--- config.mk ---
export PLATFORM = ihp-sg13g2
export DESIGN_NAME = ram_access_arbiter
export DESIGN_NICKNAME = d
export VERILOG_FILES = /design/src/rtl/ram_access_arbiter.sv
export SDC_FILE = /design/constraint.sdc
export NUM_CORES = 1
export LEC_CHECK = 0
export BUFFER_PORTS_ARGS = -buffer_cell sg13g2_buf_2
export CAP_MARGIN = 20
export CELL_PAD_IN_SITES_DETAIL_PLACEMENT = 0
export CELL_PAD_IN_SITES_GLOBAL_PLACEMENT = 2
export CORE_ASPECT_RATIO = 0.8
export CORE_MARGIN = 18
export CORE_UTILIZATION = 31
export DETAILED_ROUTE_END_ITERATION = 7
export HOLD_SLACK_MARGIN = 0.02
export MAX_ROUTING_LAYER = Metal4
export PLACE_DENSITY = 0.87
export SLEW_MARGIN = 20
export SYNTH_ARGS = -nofsm -noshare
export SYNTH_HDL_FRONTEND = slang
export SYNTH_SLANG_ARGS = --single-unit
--- constraint.sdc ---
create_clock -name clk -period 1.05 [get_ports clk]
set_input_delay 0 -clock clk [delete_from_list [all_inputs] [get_ports clk]]
set_output_delay 0 -clock clk [all_outputs]
set_load 0.05 [all_outputs]
--- src/rtl/ram_access_arbiter.sv ---
// Two-requester round-robin arbiter and strobe sequencer for the 16x8 async RAM.
// Each granted access runs IDLE -> STROBE -> HOLD -> ACK, with every output registered.
module ram_access_arbiter #(
    parameter int unsigned ADDR_W = 4,
    parameter int unsigned DATA_W = 8
) (
    input  logic              clk,
    input  logic              reset_bar,
    input  logic              req_a,
    input  logic              we_a,
    input  logic [ADDR_W-1:0] addr_a,
    input  logic [DATA_W-1:0] wdata_a,
    output logic              ack_a,
    input  logic              req_b,
    input  logic              we_b,
    input  logic [ADDR_W-1:0] addr_b,
    input  logic [DATA_W-1:0] wdata_b,
    output logic              ack_b,
    output logic [DATA_W-1:0] rdata,
    output logic              busy,
    output logic [ADDR_W-1:0] ram_address,
    output logic [DATA_W-1:0] ram_data_in,
    output logic              ram_write_bar,
    output logic              ram_read_bar,
    output logic              ram_output_enable,
    input  logic [DATA_W-1:0] ram_data_out
);

    typedef enum logic [1:0] {StIdle, StStrobe, StHold, StAck} state_t;

    state_t            state_q, state_d;
    logic              grant_b_q, grant_b_d;
    logic              last_b_q, last_b_d;
    logic              op_we_q, op_we_d;
    logic [ADDR_W-1:0] addr_d;
    logic [DATA_W-1:0] wdata_d;
    logic              take_a, take_b;

    // A wins a tie only when B had the previous grant.
    assign take_a = req_a && (!req_b || last_b_q);
    assign take_b = req_b && !take_a;

    always_comb begin
        state_d   = state_q;
        grant_b_d = grant_b_q;
        last_b_d  = last_b_q;
        op_we_d   = op_we_q;
        addr_d    = ram_address;
        wdata_d   = ram_data_in;
        unique case (state_q)
            StIdle: begin
                if (take_a || take_b) begin
                    state_d   = StStrobe;
                    grant_b_d = take_b;
                    last_b_d  = take_b;
                    op_we_d   = take_b ? we_b : we_a;
                    addr_d    = take_b ? addr_b : addr_a;
                    wdata_d   = take_b ? wdata_b : wdata_a;
                end
            end
            StStrobe: state_d = StHold;
            StHold:   state_d = StAck;
            StAck:    state_d = StIdle;
            default:  state_d = StIdle;
        endcase
    end

    // Pins are registered from the current state, so they trail it by one cycle:
    // address/data settle one cycle before the strobe falls and stay after it rises.
    always_ff @(posedge clk or negedge reset_bar) begin
        if (!reset_bar) begin
            state_q           <= StIdle;
            grant_b_q         <= 1'b0;
            last_b_q          <= 1'b1;
            op_we_q           <= 1'b0;
            ram_address       <= '0;
            ram_data_in       <= '0;
            ram_write_bar     <= 1'b1;
            ram_read_bar      <= 1'b1;
            ram_output_enable <= 1'b1;
            ack_a             <= 1'b0;
            ack_b             <= 1'b0;
            rdata             <= '0;
            busy              <= 1'b0;
        end else begin
            state_q           <= state_d;
            grant_b_q         <= grant_b_d;
            last_b_q          <= last_b_d;
            op_we_q           <= op_we_d;
            ram_address       <= addr_d;
            ram_data_in       <= wdata_d;
            ram_write_bar     <= !(state_q == StStrobe && op_we_q);
            ram_read_bar      <= !(state_q == StStrobe && !op_we_q);
            ram_output_enable <= !((state_q == StStrobe || state_q == StHold) && !op_we_q);
            ack_a             <= (state_q == StAck) && !grant_b_q;
            ack_b             <= (state_q == StAck) && grant_b_q;
            busy              <= (state_d != StIdle);
            // Output enable is still low during this cycle, so the RAM data is valid.
            if (state_q == StAck && !op_we_q) begin
                rdata <= ram_data_out;
            end
        end
    end

endmodule

# Yosys cells after proc, flatten, opt, wreduce, memory -nomap -nowiden
# Cells that the tools add are included.
dict set report word_totals {
  ff_bits 31
  input_bits 38
}
dict set report classes {
  eq_ne 3
  muxes 5
  reduce_logical 21
}
# cell n
set op_table {}
lappend op_table {{$logic_and A1 B1 Y1} 8}
lappend op_table {{$mux W8} 1}
lappend op_table {{$pmux W2 S4} 1}
lappend op_table {{$logic_not A1 Y1} 7}
lappend op_table {{$eq A2 B2 Y1 const B} 2}
lappend op_table {{$mux W4} 1}
lappend op_table {{$logic_or A1 B1 Y1} 3}
lappend op_table {{$eq A2 B1 Y1 const B} 1}
lappend op_table {{$logic_not A2 Y1} 1}
lappend op_table {{$mux W2} 1}
lappend op_table {{$reduce_and A2 Y1} 1}
lappend op_table {{$reduce_bool A2 Y1} 1}
lappend op_table {{$mux W1} 1}

# Logic depth before layout (Yosys ltp)
dict set report depth {
  depth_word 9
  mapped_depth 6
}

# Worst setup path after synthesis
# Ideal clock, no wire load.
dict set report synth_timing {
  kind {reg2reg}
  from {reg state_q[1]}
  to {reg ram_data_in[6]}
  setup_time_ns 0.129
  arrival_ns 0.719
  required_ns 0.921
  slack_ns 0.201
  stages_incl_launch_ff 7
  path_buffers 3
  synth_period_minus_slack_ns 0.849
  path_cell_list {dfrbpq_1 or2_1 buf_4 a21o_1 buf_4 buf_8 a22oi_1}
}
dict set report synth_via {
  elab_chain_cells 2
}
# item line_no
set synth_lines {}
lappend synth_lines {{from (decl)} 31} ;# state_t state_q, state_d;
lappend synth_lines {{from (signal assigned)} 72} ;# state_q <= StIdle;
lappend synth_lines {{from (signal assigned)} 86} ;# state_q <= state_d;
lappend synth_lines {{$logic_not A2 Y1} 50} ;# unique case (state_q)
lappend synth_lines {{$reduce_and A2 Y1 (no line)} -}
lappend synth_lines {{to (signal assigned)} 91} ;# ram_data_in <= wdata_d;
lappend synth_lines {{to (decl)} 22} ;# output logic [DATA_W-1:0] ram_data_in,
# Every way passes these cells.
# A chain may end at the register's enable or synchronous reset.

# Worst setup path in the final report
dict set report layout_timing {
  from {reg last_b_q}
  to {reg ram_data_in[6]}
}
dict set report layout_via {
  elab_chain_cells 6
}
# item line_no
set layout_lines {}
lappend layout_lines {{from (decl)} 33} ;# logic last_b_q, last_b_d;
lappend layout_lines {{from (signal assigned)} 88} ;# last_b_q <= last_b_d;
lappend layout_lines {{$logic_or A1 B1 Y1 (*)} 40} ;# assign take_a = req_a && (!req_b || last_b_q);
lappend layout_lines {{$logic_and A1 B1 Y1 (*)} 40}
lappend layout_lines {{$logic_not A1 Y1} 41} ;# assign take_b = req_b && !take_a;
lappend layout_lines {{$logic_and A1 B1 Y1} 41}
lappend layout_lines {{$logic_or A1 B1 Y1} 52} ;# if (take_a || take_b) begin
lappend layout_lines {{$reduce_and A2 Y1 (no line)} -}
# Mark *: on every way between the ends. The rest lies on a longest branch, timed or not.

==> summary.md <==
| Metric | Value |
|---|---|
| Clock buffer depth | `2` |
| Max-fanout violation count | `0` |
| Maximum clock frequency | `1.04 GHz` |
| Final worst-path cycle share | `91.8%` |
| Core area | `0.00815 mm2` |
| Number of global-route vias before repair | `1505` |
| Worst path cell trace | `nand2b_1 > buf_1 > a221oi_1 > a22oi_1` |
| # nets final | `280` |
| TNS Setup | `0 ps` |
| Buffers on Ports | `63` |
| Seq/Total Area, Yosys | `57.7%` |
| Post-synthesis mux area share | `5.51%` |
| Xor-xnor portion of the synthesized cell area | `0.551%` |
| Initial Util | `32.3%` |
| Clock Latency Late Sink | `220 ps` |
| First-pass GRT wire length | `9480 um` |
| Largest net degree at the start of global routing | `9` |
| Detailed placement HPWL | `4850 um` |
| Ys flop type | `dfrbpq_1` |
| Post-synthesis compound-gate area fraction | `18.3%` |
| DR pass1 iterations | `4` |
| Syn Inst Count | `139` |
| Clock sink count | `31` |
| Type of destination of the critical path | `register` |
| Count of cell types in the netlist | `23` |
| Slew Limit Fails | `0` |
| Vias | `1360` |
| Worst Path Required | `1150 ps` |
| Endpoints failing setup | `0` |
| CTS tree | `done` |
| Die width | `139 um` |
| Syn_nets | `177` |
| Critical path launch point type | `register` |
| VDD IR max | `7720 uV` |
| Hold Fails Final Rpt | `0` |
| Drt via density | `5.64` |
| Area of the die | `0.0165 mm2` |
| Initial antenna violation count | `0` |
| Hold Path Class | `primary input to register` |
| Synth-to-Final Area Change | `41.0%` |
| Share of post-route cells with drive strength above 1 | `31.1%` |
| GRT Util Overall | `7.52%` |
| Largest family of logic cells by synthesized area | `compound AO/OA/AOI/OAI gates` |
| H-tree Lvls | `3` |
| Synth Register Bits | `31` |
| Drt wl/cell | `25.8 um` |
| Worst Path Max Fanout | `8` |
| # Max-Cap Violations | `0` |
| Clock buffer count from CTS | `9` |
| Slew headroom | `90.7%` |
| FP Rows | `21` |
| GR Overflow Total | `0` |
| CP Class | `register to register` |
| Status | `complete, no violations` |
| CP delay by family, top | `compound AO/OA/AOI/OAI gates` |
| 1st-iter DRT viols | `100` |
| WL final | `6210 um` |
| Crit-path max cell delay | `200 ps` |
| Setup slack after layout | `86.1 ps` |
| Leak | `299 nW` |
| Clock Pin Slew Worst Setup and Hold Paths | `40 ps` |
| ANT nets after route | `0` |
| Diode count | `0` |
| Synth warn | `1` |
| Pre-CTS WS | `132 ps` |
| Fin crit period | `964 ps` |
| Fillers | `503` |
| CP arrival | `1060 ps` |
| CTS root buffer | `buf_4` |
| Synth Area per Inst | `19.0 um2` |
| Tap Cells | `0` |
| Cell at the slowest stage of the critical path | `dfrbpq_1` |
| PD cells | `1380 mW/mm2` |
| Clock skew | `4.23 ps` |
| Die height | `118 um` |
| Overall power | `5.11 mW` |
| WP buf/inv | `1` |
| Post-synthesis simple-gate area fraction | `9.78%` |
| Residual DRC | `0` |
| RSZ-0062 raised after global routing | `false` |
| Mapped Area | `0.00263 mm2` |
| Io pins | `64` |
| Pin slew with the least headroom to its limit | `233 ps` |
| Util after Layout | `45.5%` |
| GP Congestion | `0.673` |
[logic make-up after synthesis]
family                    Yosys count
and+or+nand+nor                    28
xor gates and xnor gates            1
muxes                               8
buffers and inverters              29
AOI/OAI and AO/OA                  42
DFF                                31
[worst reg2reg max path, delay by kind of cell (launching register included)]
kind	cells	stage delay, ps
AO/OA/AOI/OAI	2	250
buffers and inverters	1	200
AND/OR/NAND/NOR	1	190
flip-flops	1	200
[worst paths after layout]
path / start / end / slack [ps] / cells after the start
setup / recovery: last_b_q / ram_data_in[6] / 90 / 4
hold / removal: req_a / state_q[0] / 40 / 3
setup reg to reg: last_b_q / ram_data_in[6] / 90 / 4
hold reg to reg: grant_b_q / ack_a / 290 / 1
max in group asynchronous: reset_bar / ack_a / 410 / 3
min in group asynchronous: reset_bar / ram_write_bar / 360 / 2
[final cells by class]
cell class	count	area, um2	area share, %
Inverter	19	103	2.78
Timing Repair Buffer	102	1060	28.4
Sequential cell	31	1520	40.9
Multi-Input combinational cell	79	900	24.2
Clock buffer	9	131	3.52
Clock inverter	1	5.44	0.147
[metrics by stage]
stage                     cells  instance area (um2)  hold slack, ps
final                       241                 3710            43.6
after global routing        241                 3710            34.5
after CTS                   241                 3710            33.0
after detailed placement    209                 3220             180
after global placement      209                 3220             184
after floorplan             139                 2630            97.0
[power by group]
| part | switching [mW] | internal, mW |
|---|---|---|
| clock network | 0.273 | 0.315 |
| logic | 1.28 | 0.686 |
| registers | 0.191 | 2.36 |
[sequential cells by signal (all words and copies together), names as in the netlist]
register           count
busy                   1
ram_address            4
ack_b                  1
grant_b_q              1
ram_data_in            8
op_we_q                1
rdata                  8
ram_read_bar           1
ram_write_bar          1
ack_a                  1
ram_output_enable      1
last_b_q               1
state_q                2
[metal layers]
metal | GRT usage, % | up-vias | routed length (um)
Metal1 | - | 715 | -
Metal2 | 12.9 | 613 | 2920
Metal3 | 8.92 | 32 | 3150
Metal4 | 0.231 | 0 | 136
Metal5 | - | - | 0
[cells in the mapped netlist (all sizes together) (2+ instances only)]
cell type,n,share of area (%)
dfrbpq,31,58
a22oi,13,5.4
inv,19,3.9
a21o,2,0.96
nor2,3,0.96
a221oi,13,7.2
mux2,8,5.5
o21ai,13,4.5
and2,16,5.5
buf,10,4.3
nor2b,2,0.83
nor3,2,0.69
or2,2,0.69
[what timing repair did]
| item | CTS | global route |
|---|---|---|
| setup buffers | 0 | 0 |
| resized for setup | 0 | 0 |
| hold buffers | 22 | 0 |
| endpoints found under the hold margin | 22 | 0 |
[cells in the final DEF (no fill, tap or decap)]
| cell | Yosys | routed |
|---|---|---|
| inv_1 | 19 | 20 |
| buf_4 | 2 | 9 |
| nor3_1 | 2 | 2 |
| nand2_1 | 1 | 1 |
| a21o_1 | 2 | 2 |
| a21oi_1 | 1 | 1 |
| xor2_1 | 1 | 1 |
| a221oi_1 | 13 | 13 |
| o21ai_1 | 13 | 13 |
| a22oi_1 | 13 | 13 |
| or2_1 | 2 | 2 |
| dlygate4sd3_1 | 0 | 22 |
| nor2b_2 | 1 | 1 |
| nand2b_1 | 1 | 1 |
| dfrbpq_1 | 31 | 31 |
| buf_1 | 2 | 16 |
| nor2_1 | 2 | 2 |
| mux2_1 | 8 | 8 |
| nor2b_1 | 1 | 1 |
| nor2_2 | 1 | 1 |
| buf_2 | 5 | 64 |
| and3_1 | 1 | 1 |
| and2_1 | 16 | 16 |
No activity file was read; power rests on OpenSTA's default activity.
